==> config.mk <==
export PLATFORM = ihp-sg13g2
export DESIGN_NAME = hx711_emulator
export DESIGN_NICKNAME = d
export VERILOG_FILES = /design/src/rtl/hx711_pkg.sv /design/src/rtl/hx711_sck_sync.sv /design/src/rtl/hx711_emulator.sv
export SDC_FILE = /design/constraint.sdc
export NUM_CORES = 1
export LEC_CHECK = 0
export BUFFER_PORTS_ARGS = -buffer_cell sg13g2_buf_2
export CAP_MARGIN = 15
export CELL_PAD_IN_SITES_DETAIL_PLACEMENT = 0
export CELL_PAD_IN_SITES_GLOBAL_PLACEMENT = 2
export CORE_MARGIN = 25
export CORE_UTILIZATION = 44
export CTS_BUF_LIST = sg13g2_buf_8
export DETAILED_ROUTE_END_ITERATION = 12
export PLACE_DENSITY_LB_ADDON = 0.05
export SLEW_MARGIN = 0
export SYNTH_ARGS = -nofsm -noshare
export SYNTH_HDL_FRONTEND = slang
export SYNTH_SLANG_ARGS = --single-unit
==> constraint.sdc <==
create_clock -name clk -period 1.8 [get_ports clk]
set_input_delay 0.27 -clock clk [delete_from_list [all_inputs] [get_ports clk]]
set_output_delay 0.27 -clock clk [all_outputs]
set_load 0.1 [all_outputs]
==> src/rtl/hx711_pkg.sv <==
// Shared types and constants for the HX711 serial-side emulator.
package hx711_pkg;

    typedef enum logic [2:0] {
        CONV  = 3'd0,
        READY = 3'd1,
        SHIFT = 3'd2,
        GAIN  = 3'd3,
        PDOWN = 3'd4
    } hx_state_e;

    localparam logic [1:0] GAIN_A128 = 2'd0;
    localparam logic [1:0] GAIN_B32  = 2'd1;
    localparam logic [1:0] GAIN_A64  = 2'd2;

    localparam logic [4:0] PULSES_DATA = 5'd24;
    localparam logic [4:0] PULSES_A128 = 5'd25;
    localparam logic [4:0] PULSES_B32  = 5'd26;
    localparam logic [4:0] PULSES_A64  = 5'd27;

    function automatic logic [1:0] gain_code(input logic [4:0] pulses);
        logic [1:0] code;
        case (pulses)
            PULSES_B32: code = GAIN_B32;
            PULSES_A64: code = GAIN_A64;
            default:    code = GAIN_A128;
        endcase
        return code;
    endfunction

endpackage

==> src/rtl/hx711_sck_sync.sv <==
// Two-flop synchronizer for PD_SCK with rising/falling edge pulses.
module hx711_sck_sync (
    input  logic clk,
    input  logic rst,
    input  logic sck_async,
    output logic sck_sync,
    output logic sck_rise,
    output logic sck_fall
);

    logic meta_r;
    logic sync_r;
    logic prev_r;

    // synchronizer chain plus one delayed copy for edge detection
    always_ff @(posedge clk) begin
        if (rst) begin
            meta_r <= 1'b0;
            sync_r <= 1'b0;
            prev_r <= 1'b0;
        end else begin
            meta_r <= sck_async;
            sync_r <= meta_r;
            prev_r <= sync_r;
        end
    end

    assign sck_sync = sync_r;
    assign sck_rise = sync_r & ~prev_r;
    assign sck_fall = ~sync_r & prev_r;

endmodule

==> src/rtl/hx711_emulator.sv <==
// HX711 serial-side emulator: DOUT/PD_SCK protocol, gain selection by pulse count.
// Optional power-down on long PD_SCK high is enabled by defining HX711_EMU_PD_EN.
module hx711_emulator
    import hx711_pkg::*;
#(
    parameter int CONV_CYCLES = 500,
    parameter int DOUT_DLY    = 5,
    parameter int GAP_CYCLES  = 1000,
    parameter int PD_CYCLES   = 3000
) (
    input  logic        clk,
    input  logic        rst,
    input  logic        PD_SCK,
    output logic        DOUT,
    input  logic [23:0] sample_in,
    input  logic        sample_we,
    output logic        sample_taken,
    output logic [1:0]  gain_sel,
    output logic        busy,
    output logic        powered_down
);

    localparam int CONV_W = (CONV_CYCLES > 2) ? $clog2(CONV_CYCLES) : 1;
    localparam int GAP_W  = (GAP_CYCLES > 2) ? $clog2(GAP_CYCLES) : 1;
    localparam int DLY_W  = $clog2(DOUT_DLY + 1);

    logic sck_s, rise_s, fall_s;

    hx711_sck_sync u_sck_sync (
        .clk       (clk),
        .rst       (rst),
        .sck_async (PD_SCK),
        .sck_sync  (sck_s),
        .sck_rise  (rise_s),
        .sck_fall  (fall_s)
    );

    hx_state_e          state_r, state_nx_s;
    logic [CONV_W-1:0]  conv_cnt_r, conv_cnt_nx_s;
    logic [GAP_W-1:0]   gap_r, gap_nx_s;
    logic [DLY_W-1:0]   dly_cnt_r, dly_cnt_nx_s;
    logic               dly_val_r, dly_val_nx_s;
    logic [4:0]         pulse_r, pulse_nx_s, pulse_inc_s;
    logic [23:0]        pending_r, pending_nx_s;
    logic [23:0]        shreg_r, shreg_nx_s;
    logic               dout_r, dout_nx_s;
    logic [1:0]         gain_r, gain_nx_s;
    logic               taken_r, taken_nx_s;
    logic               busy_r;
    logic               gap_done_s;

`ifdef HX711_EMU_PD_EN
    localparam int PD_W = (PD_CYCLES > 2) ? $clog2(PD_CYCLES) : 1;
    logic [PD_W-1:0] hi_cnt_r, hi_cnt_nx_s;
    logic            pd_hit_s;
    logic            powered_down_r;

    // PD_SCK-high duration counter, saturating at the power-down threshold
    always_comb begin
        hi_cnt_nx_s = hi_cnt_r;
        if (!sck_s) begin
            hi_cnt_nx_s = '0;
        end else if (hi_cnt_r != PD_W'(PD_CYCLES - 1)) begin
            hi_cnt_nx_s = hi_cnt_r + PD_W'(1);
        end else begin
            hi_cnt_nx_s = hi_cnt_r;
        end
        pd_hit_s = sck_s & (hi_cnt_r == PD_W'(PD_CYCLES - 1));
    end

    // power-down counter and status register
    always_ff @(posedge clk) begin
        if (rst) begin
            hi_cnt_r       <= '0;
            powered_down_r <= 1'b0;
        end else begin
            hi_cnt_r       <= hi_cnt_nx_s;
            powered_down_r <= (state_nx_s == PDOWN);
        end
    end

    assign powered_down = powered_down_r;
`else
    assign powered_down = 1'b0;
`endif

    // next-state and datapath logic
    always_comb begin
        state_nx_s    = state_r;
        conv_cnt_nx_s = conv_cnt_r;
        pulse_nx_s    = pulse_r;
        dly_cnt_nx_s  = dly_cnt_r;
        dly_val_nx_s  = dly_val_r;
        dout_nx_s     = dout_r;
        gain_nx_s     = gain_r;
        shreg_nx_s    = shreg_r;
        taken_nx_s    = 1'b0;
        pulse_inc_s   = pulse_r + 5'd1;

        if (sample_we) begin
            pending_nx_s = sample_in;
        end else begin
            pending_nx_s = pending_r;
        end

        // any time spent high restarts the idle-low timer
        if (sck_s) begin
            gap_nx_s = '0;
        end else if (gap_r != GAP_W'(GAP_CYCLES - 1)) begin
            gap_nx_s = gap_r + GAP_W'(1);
        end else begin
            gap_nx_s = gap_r;
        end
        gap_done_s = ~sck_s & (gap_r == GAP_W'(GAP_CYCLES - 1));

        // DOUT trails the detected PD_SCK edge by DOUT_DLY cycles
        if (dly_cnt_r != '0) begin
            dly_cnt_nx_s = dly_cnt_r - DLY_W'(1);
            if (dly_cnt_r == DLY_W'(1)) begin
                dout_nx_s = dly_val_r;
            end else begin
                dout_nx_s = dout_r;
            end
        end else begin
            dly_cnt_nx_s = '0;
        end

        case (state_r)
            CONV: begin
                dout_nx_s    = 1'b1;
                dly_cnt_nx_s = '0;
                if (conv_cnt_r == CONV_W'(CONV_CYCLES - 1)) begin
                    conv_cnt_nx_s = '0;
                    shreg_nx_s    = pending_r;
                    taken_nx_s    = 1'b1;
                    dout_nx_s     = 1'b0;
                    state_nx_s    = READY;
                end else begin
                    conv_cnt_nx_s = conv_cnt_r + CONV_W'(1);
                end
            end
            READY: begin
                dout_nx_s = 1'b0;
                if (rise_s) begin
                    pulse_nx_s   = 5'd1;
                    dly_cnt_nx_s = DLY_W'(DOUT_DLY);
                    dly_val_nx_s = shreg_r[23];
                    state_nx_s   = SHIFT;
                end else begin
                    pulse_nx_s = 5'd0;
                end
            end
            SHIFT: begin
                if (rise_s) begin
                    pulse_nx_s   = pulse_inc_s;
                    dly_cnt_nx_s = DLY_W'(DOUT_DLY);
                    if (pulse_inc_s == PULSES_A128) begin
                        dly_val_nx_s = 1'b1;
                        state_nx_s   = GAIN;
                    end else begin
                        dly_val_nx_s = shreg_r[PULSES_DATA - pulse_inc_s];
                    end
                end else if (gap_done_s) begin
                    // aborted read: gain selection is left untouched
                    dout_nx_s     = 1'b1;
                    dly_cnt_nx_s  = '0;
                    conv_cnt_nx_s = '0;
                    state_nx_s    = CONV;
                end else begin
                    pulse_nx_s = pulse_r;
                end
            end
            GAIN: begin
                if (rise_s) begin
                    if (pulse_r == PULSES_A64) begin
                        pulse_nx_s = PULSES_A64;
                    end else begin
                        pulse_nx_s = pulse_inc_s;
                    end
                end else if ((fall_s && (pulse_r == PULSES_A64)) || gap_done_s) begin
                    gain_nx_s     = gain_code(pulse_r);
                    dout_nx_s     = 1'b1;
                    dly_cnt_nx_s  = '0;
                    conv_cnt_nx_s = '0;
                    state_nx_s    = CONV;
                end else begin
                    pulse_nx_s = pulse_r;
                end
            end
            PDOWN: begin
                dout_nx_s    = 1'b1;
                dly_cnt_nx_s = '0;
                if (!sck_s) begin
                    gain_nx_s     = GAIN_A128;
                    conv_cnt_nx_s = '0;
                    state_nx_s    = CONV;
                end else begin
                    state_nx_s = PDOWN;
                end
            end
            default: begin
                dout_nx_s     = 1'b1;
                dly_cnt_nx_s  = '0;
                conv_cnt_nx_s = '0;
                state_nx_s    = CONV;
            end
        endcase

`ifdef HX711_EMU_PD_EN
        // a long high pulse wins over every other transition this cycle
        if (pd_hit_s) begin
            state_nx_s    = PDOWN;
            dout_nx_s     = 1'b1;
            dly_cnt_nx_s  = '0;
            conv_cnt_nx_s = '0;
            pulse_nx_s    = pulse_r;
            gain_nx_s     = gain_r;
            shreg_nx_s    = shreg_r;
            taken_nx_s    = 1'b0;
        end else begin
        end
`endif
    end

    // state and datapath registers
    always_ff @(posedge clk) begin
        if (rst) begin
            state_r    <= CONV;
            conv_cnt_r <= '0;
            gap_r      <= '0;
            dly_cnt_r  <= '0;
            dly_val_r  <= 1'b1;
            pulse_r    <= 5'd0;
            pending_r  <= 24'd0;
            shreg_r    <= 24'd0;
            dout_r     <= 1'b1;
            gain_r     <= GAIN_A128;
            taken_r    <= 1'b0;
            busy_r     <= 1'b1;
        end else begin
            state_r    <= state_nx_s;
            conv_cnt_r <= conv_cnt_nx_s;
            gap_r      <= gap_nx_s;
            dly_cnt_r  <= dly_cnt_nx_s;
            dly_val_r  <= dly_val_nx_s;
            pulse_r    <= pulse_nx_s;
            pending_r  <= pending_nx_s;
            shreg_r    <= shreg_nx_s;
            dout_r     <= dout_nx_s;
            gain_r     <= gain_nx_s;
            taken_r    <= taken_nx_s;
            busy_r     <= (state_nx_s == CONV);
        end
    end

    assign DOUT         = dout_r;
    assign gain_sel     = gain_r;
    assign sample_taken = taken_r;
    assign busy         = busy_r;

endmodule

==> results of run 1 <==
-- critical path, stage by stage (launching register included) --
cell	delay, ps
dfrbpq_1	290
nand2_1	220
nor3_1	240
nor3_2	150
nor4_1	290
a21o_1	170
-- metal layers --
layer,vias up,global-route usage (%)
Metal3,42,9.19
Metal2,1571,14.3
Metal1,1948,-
Metal5,-,0
Metal4,0,0
-- how the worst max path moves through the flow --
stage               startpoint             to  slack (ps)  depth (start not counted)
floorplan           pulse_r[1]      dly_val_r         560                          7
global placement    pulse_r[0]  conv_cnt_r[1]         340                          5
detailed placement  pulse_r[0]  conv_cnt_r[3]         370                          5
CTS                 pulse_r[0]  conv_cnt_r[3]         360                          5
global route        pulse_r[0]  conv_cnt_r[0]         230                          5
finish              pulse_r[0]           busy         310                          5
-- cell families after synthesis --
logic type                synth area share [%]
AOI/OAI and AO/OA                         11.7
other                                    0.179
xor gates and xnor gates                  1.61
muxes                                     4.38
buffers and inverters                     4.94
and+or+nand+nor                           24.7
DFF                                       52.5
-- per-stage QoR --
stage	setup slack [ps]	cells	total power [mW]
floorplan	557	583	2.77
global placement	344	616	2.81
detailed placement	366	616	2.82
CTS	358	642	4.04
global route	225	642	4.13
finish	312	642	4.00
-- registers in the layout (all words and copies together), names as in the netlist, 2 cells and up --
| signal | cells |
|---|---|
| state_r | 3 |
| conv_cnt_r | 9 |
| pending_r | 24 |
| gain_sel | 2 |
| shreg_r | 24 |
| gap_r | 10 |
| pulse_r | 5 |
| dly_cnt_r | 3 |
-- where the power goes --
part,internal [mW],switching (mW),total [mW]
clock,0.702,0.507,1.21
sequential,2.65,0.0159,2.67
combinational,0.0487,0.0756,0.124
total,3.40,0.599,4.00
-- cell type report --
| type | instances | area (µm²) | share of cell area (%) |
|---|---|---|---|
| flip-flops and latches | 87 | 4260 | 45.0 |
| inverters | 18 | 98.0 | 1.04 |
| tie cells | 88 | 639 | 6.75 |
| repair buffers | 70 | 568 | 6.00 |
| multi-input cells | 353 | 3450 | 36.4 |
| clock inverters | 9 | 49.0 | 0.518 |
| clock buffers | 17 | 401 | 4.24 |
-- cells in the final DEF (no fill, tap or decap) --
| cell type | instances |
|---|---|
| a22oi_1 | 1 |
| buf_8 | 17 |
| nor3_2 | 2 |
| a21o_1 | 8 |
| nand2b_1 | 35 |
| nand3_1 | 9 |
| mux4_1 | 6 |
| dfrbpq_1 | 87 |
| nor4_2 | 1 |
| o21ai_1 | 15 |
| a21oi_1 | 68 |
| and4_1 | 2 |
| nand3b_1 | 6 |
| tielo | 1 |
| or4_1 | 4 |
| xor2_1 | 3 |
| or2_1 | 1 |
| nor2_1 | 30 |
| nor2b_1 | 13 |
| nor3_1 | 17 |
| nor4_1 | 6 |
| and3_1 | 2 |
| mux2_1 | 7 |
| xnor2_1 | 6 |
| nand2_1 | 91 |
| and2_1 | 7 |
| tiehi | 87 |
| and3_2 | 1 |
| a221oi_1 | 6 |
| nand4_1 | 5 |
| nand2_2 | 1 |
| buf_1 | 37 |
| inv_1 | 27 |
| buf_2 | 33 |
==> flow_summary.toml, run 1 <==
[run_status]
outcome = "complete, but fails checks"
violations = "fanout limit"

[critical_path]
ff2ff_path_depth = 5
start_kind = "register"
rrSetupSlack_ps = 310
cp.required_ps = 1910
crit-reg2reg-capture = "busy"
r2r_start = "pulse_r[0]"
worst-path-max-fanout = 8
criticalPathCategory = "register to register"
worstSetupEndpointType = "register"
arrival_ps = 1600

[synthesis]
yosys.area.top_type = "dfrbpq_1"
yosysSeqAreaShare_pct = 52.5
synth_top_area_share_pct = 52.5
syn_area_um2 = 8120
synth_ff_type = "dfrbpq_1"
synth_cells = 497
synth_seq_cells = 87
synth_common_cells = "nand2_1 (91), dfrbpq_1 (87), a21oi_1 (68), nand2b_1 (35), nor2_1 (30)"
synthTopCellsByArea = "dfrbpq_1 (52%), nand2_1 (8.1%), a21oi_1 (7.6%)"
synth_area_per_cell_um2 = 16.3
synth.most_common_cell = "nand2_1"
yosys_warnings = 1
ys_types = 34

[clocking]
htree_levels = 4
postCtsSetupBuffers = 0
cts_buffers = 17
ctsResizeCount = 0
cts_root_buf = "buf_8"
path_clk_slew_ps = 30
insertion_delay_ps = 230
clockBufferDepth = 2
clkSinkCount = 87
ctsHoldBuffers = 0
cts_tree = "built"

[global_routing]
grt_pass1_wl_mm = 22.7
gr-total-overflow = 0
grt_pass1_vias = 3745
grt_start_max_net_pins = 17
antenna_found_initial = 0
grt_use_total_pct = 5.74

[final_layout]
drive_above_1_share_pct = 8.57
syn2layout_area_growth_pct = 16.5
final.fill_count = 1057
final_core_util_pct = 52.8
design_area_um2 = 9460
final_nets = 663
insertedDiodeCount = 0

[floorplan]
rows = 35
floorplan.die.width_um = 186
tapCellCount = 0
pin_count = 34
die_y_um = 186
core_um2 = 17900
initial_utilization_pct = 45.4
die_area_um2 = 34600

[timing]
finalMaxSlewViolations = 0
max-slew-margin-rel_pct = 85.5
skew_ps = 5.68
tightest_slew_ps = 362
holdWs_ps = 193
grt_setup_unrepaired = "false"
fin_crit_sh_pct = 82.6
hold_viol_final = 0
fmax_ghz = 0.672
drv_fanout = 1
fin_crit_ps = 1490
report.final.setup_viol = 0
fin_tns_setup_ps = 0

[hold_path]
hold_path_end = "u_sck_sync.meta_r"
hold_class = "input pin to register"
min_from = "PD_SCK"
min_path_cells = 2

[route]
initialDrtViolationCount = 170
drt-total-wl_mm = 14.0
wl_per_cell_um = 21.8
viasPerCell = 5.55
vias = 3561
wl_metal3_mm = 6.22
dr.pass1.iters = 4
highest_layer = "Metal4"
wl_metal2_mm = 7.54
wl_metal4_um = 237
drc = 0
drtAntennaViolNets = 0

[placement]
numPortBuffers = 32
routabilityCongestion = 0.488
dpl_cell_area_um2 = 9010
hpwl_mm = 10.7

[run]
cap_violations = 0

[power]
p_per_area_nw_per_um2 = 423
ir_drop_uv = 8710
p_leak_nw = 557
(Power assumes the default switching activity.)
==> inputs of run 2 (changes only) <==
- CORE_UTILIZATION: 44 -> 37
- clock period: 1.8 -> 1.35 ns (I/O delays scaled with it)
==> flow_summary.toml, run 2 (same netlist as run 1, synthesis figures left out) <==
[floorplan]
pin_count = 34
initial_utilization_pct = 38.4
core_um2 = 21200
rows = 38
floorplan.die.width_um = 198
tapCellCount = 0
die_y_um = 198
die_area_um2 = 39300

[critical_path]
worst-path-max-fanout = 7
critPathBufInv = 4
crit_slowest_cell = "dfrbpq_2"
arrival_ps = 1350
criticalPathCategory = "register to register"
cp.required_ps = 1460
cp_top_family = "buffers and inverters"
crit_chain = "nand3_1 > buf_1 > nor3_2 > a221oi_1 > buf_2 > nor3_2 > buf_8 > buf_1 > a21oi_1"
cpPeakStageDelay_ps = 200
worstSetupEndpointType = "register"
start_kind = "register"

[global_routing]
grt_use_total_pct = 5.38
grt_pass1_vias = 3948
gr-total-overflow = 0
grt_pass1_wl_mm = 24.2
grt_start_max_net_pins = 17
antenna_found_initial = 0

[placement]
routabilityCongestion = 0.492
numPortBuffers = 32
hpwl_mm = 11.7

[run_status]
violations = "fanout limit"
outcome = "complete, but fails checks"

[final_layout]
final_core_util_pct = 46.7
final_cell_mix = "nand2_1 (91), tiehi (87), dfrbpq_1 (86), buf_1 (69), a21oi_1 (68)"
layout_commonest_cell = "nand2_1"
syn2layout_area_growth_pct = 21.7
final_nets = 706
insertedDiodeCount = 0
drive_above_1_share_pct = 10.7
top_regs = "pending_r (24), shreg_r (24), gap_r (10)"

[timing]
tightest_slew_ps = 251
report.final.setup_viol = 0
hold_viol_final = 0
fin_tns_setup_ps = 0
fin_crit_sh_pct = 92.3
fin_crit_ps = 1250
fmax_ghz = 0.802
drv_fanout = 1
max-slew-margin-rel_pct = 90.0
skew_ps = 4.47
finalMaxSlewViolations = 0
grt_setup_unrepaired = "false"

[power]
switching_power_mw = 0.812
p_per_area_nw_per_um2 = 542
p_leak_nw = 737
clockPowerShare_pct = 30.3
p_comb_share_pct = 3.3
power.internal_mw = 4.54
p_seq_share_pct = 66.4
sw_frac_of_total_pct = 15.2
ir_drop_uv = 7910

[clocking]
clockBufferDepth = 2
cts_tree = "built"
cts_buffers = 17
cts_root_buf = "buf_8"
clkSinkCount = 87
path_clk_slew_ps = 30
ctsHoldBuffers = 0
htree_levels = 4
insertion_delay_ps = 230

[route]
wl_metal2_mm = 8.18
wl_metal4_um = 97
drc = 0
wl_metal3_mm = 6.56
wl_per_cell_um = 21.7
initialDrtViolationCount = 140
dr.pass1.iters = 4
vias = 3694
viasPerCell = 5.39
drt-total-wl_mm = 14.8
drtAntennaViolNets = 0

[hold_path]
hold_class = "input pin to register"

[run]
cap_violations = 0
==> run 2: changes by cell type in the layout (fill, tap and decap cells not counted), sizes merged <==
cell	change
buf	+43
==> run 2: final cells by class <==
class	instances	area (µm²)
clock buffers	17	401
clock inverters	9	49.0
fillers	1311	11300
inverters	18	98.0
multi-input cells	353	3490
flip-flops and latches	87	4260
tie cells	88	639
repair buffers	113	949
==> run 2: path summary, 6_finish.rpt <==
check	start	end	slack, ps	depth (start not counted)
worst min-delay path	PD_SCK	u_sck_sync.meta_r	120	2
worst max register to register	gap_r[5]	conv_cnt_r[0]	100	9
worst min register to register	u_sck_sync.meta_r	u_sck_sync.sck_sync	260	1
worst max-delay path	gap_r[5]	conv_cnt_r[0]	100	9
==> run 2: metal layers <==
metal / GRT usage [%] / share of wire, % / vias to the layer above
Metal2: 13.0 / 55 / 1618
Metal3: 8.92 / 44 / 34
Metal4: 0 / 0.65 / 0
Metal5: 0 / 0 / -
Metal1: - / - / 2042
==> run 2: power groups by stage <==
stage	Sequential [mW]	Combinational [mW]	Clock, mW
2_1_floorplan	3.58	0.117	0
3_3_place_gp	3.59	0.171	0
3_5_place_dp	3.59	0.172	0
4_1_cts	3.55	0.173	1.68
5_1_grt	3.56	0.201	1.79
6_report	3.56	0.175	1.62
==> run 2: metrics by stage <==
stage | cells | worst slack (ps) | total power [mW] | area, µm² | hold slack, ps
floorplan | 583 | 107 | 3.70 | 8750 | 246
global placement | 657 | 52.5 | 3.76 | 9360 | 251
detailed placement | 657 | 17.6 | 3.76 | 9360 | 254
CTS | 683 | 6.08 | 5.41 | 9810 | 108
global route | 685 | 3.17 | 5.55 | 9880 | 104
finish | 685 | 104 | 5.35 | 9880 | 125
==> run 2: repair_timing <==
action / CTS / global route
gates resized for setup: 0 / 8
endpoints found under the setup margin: 0 / 39
setup buffers: 0 / 2
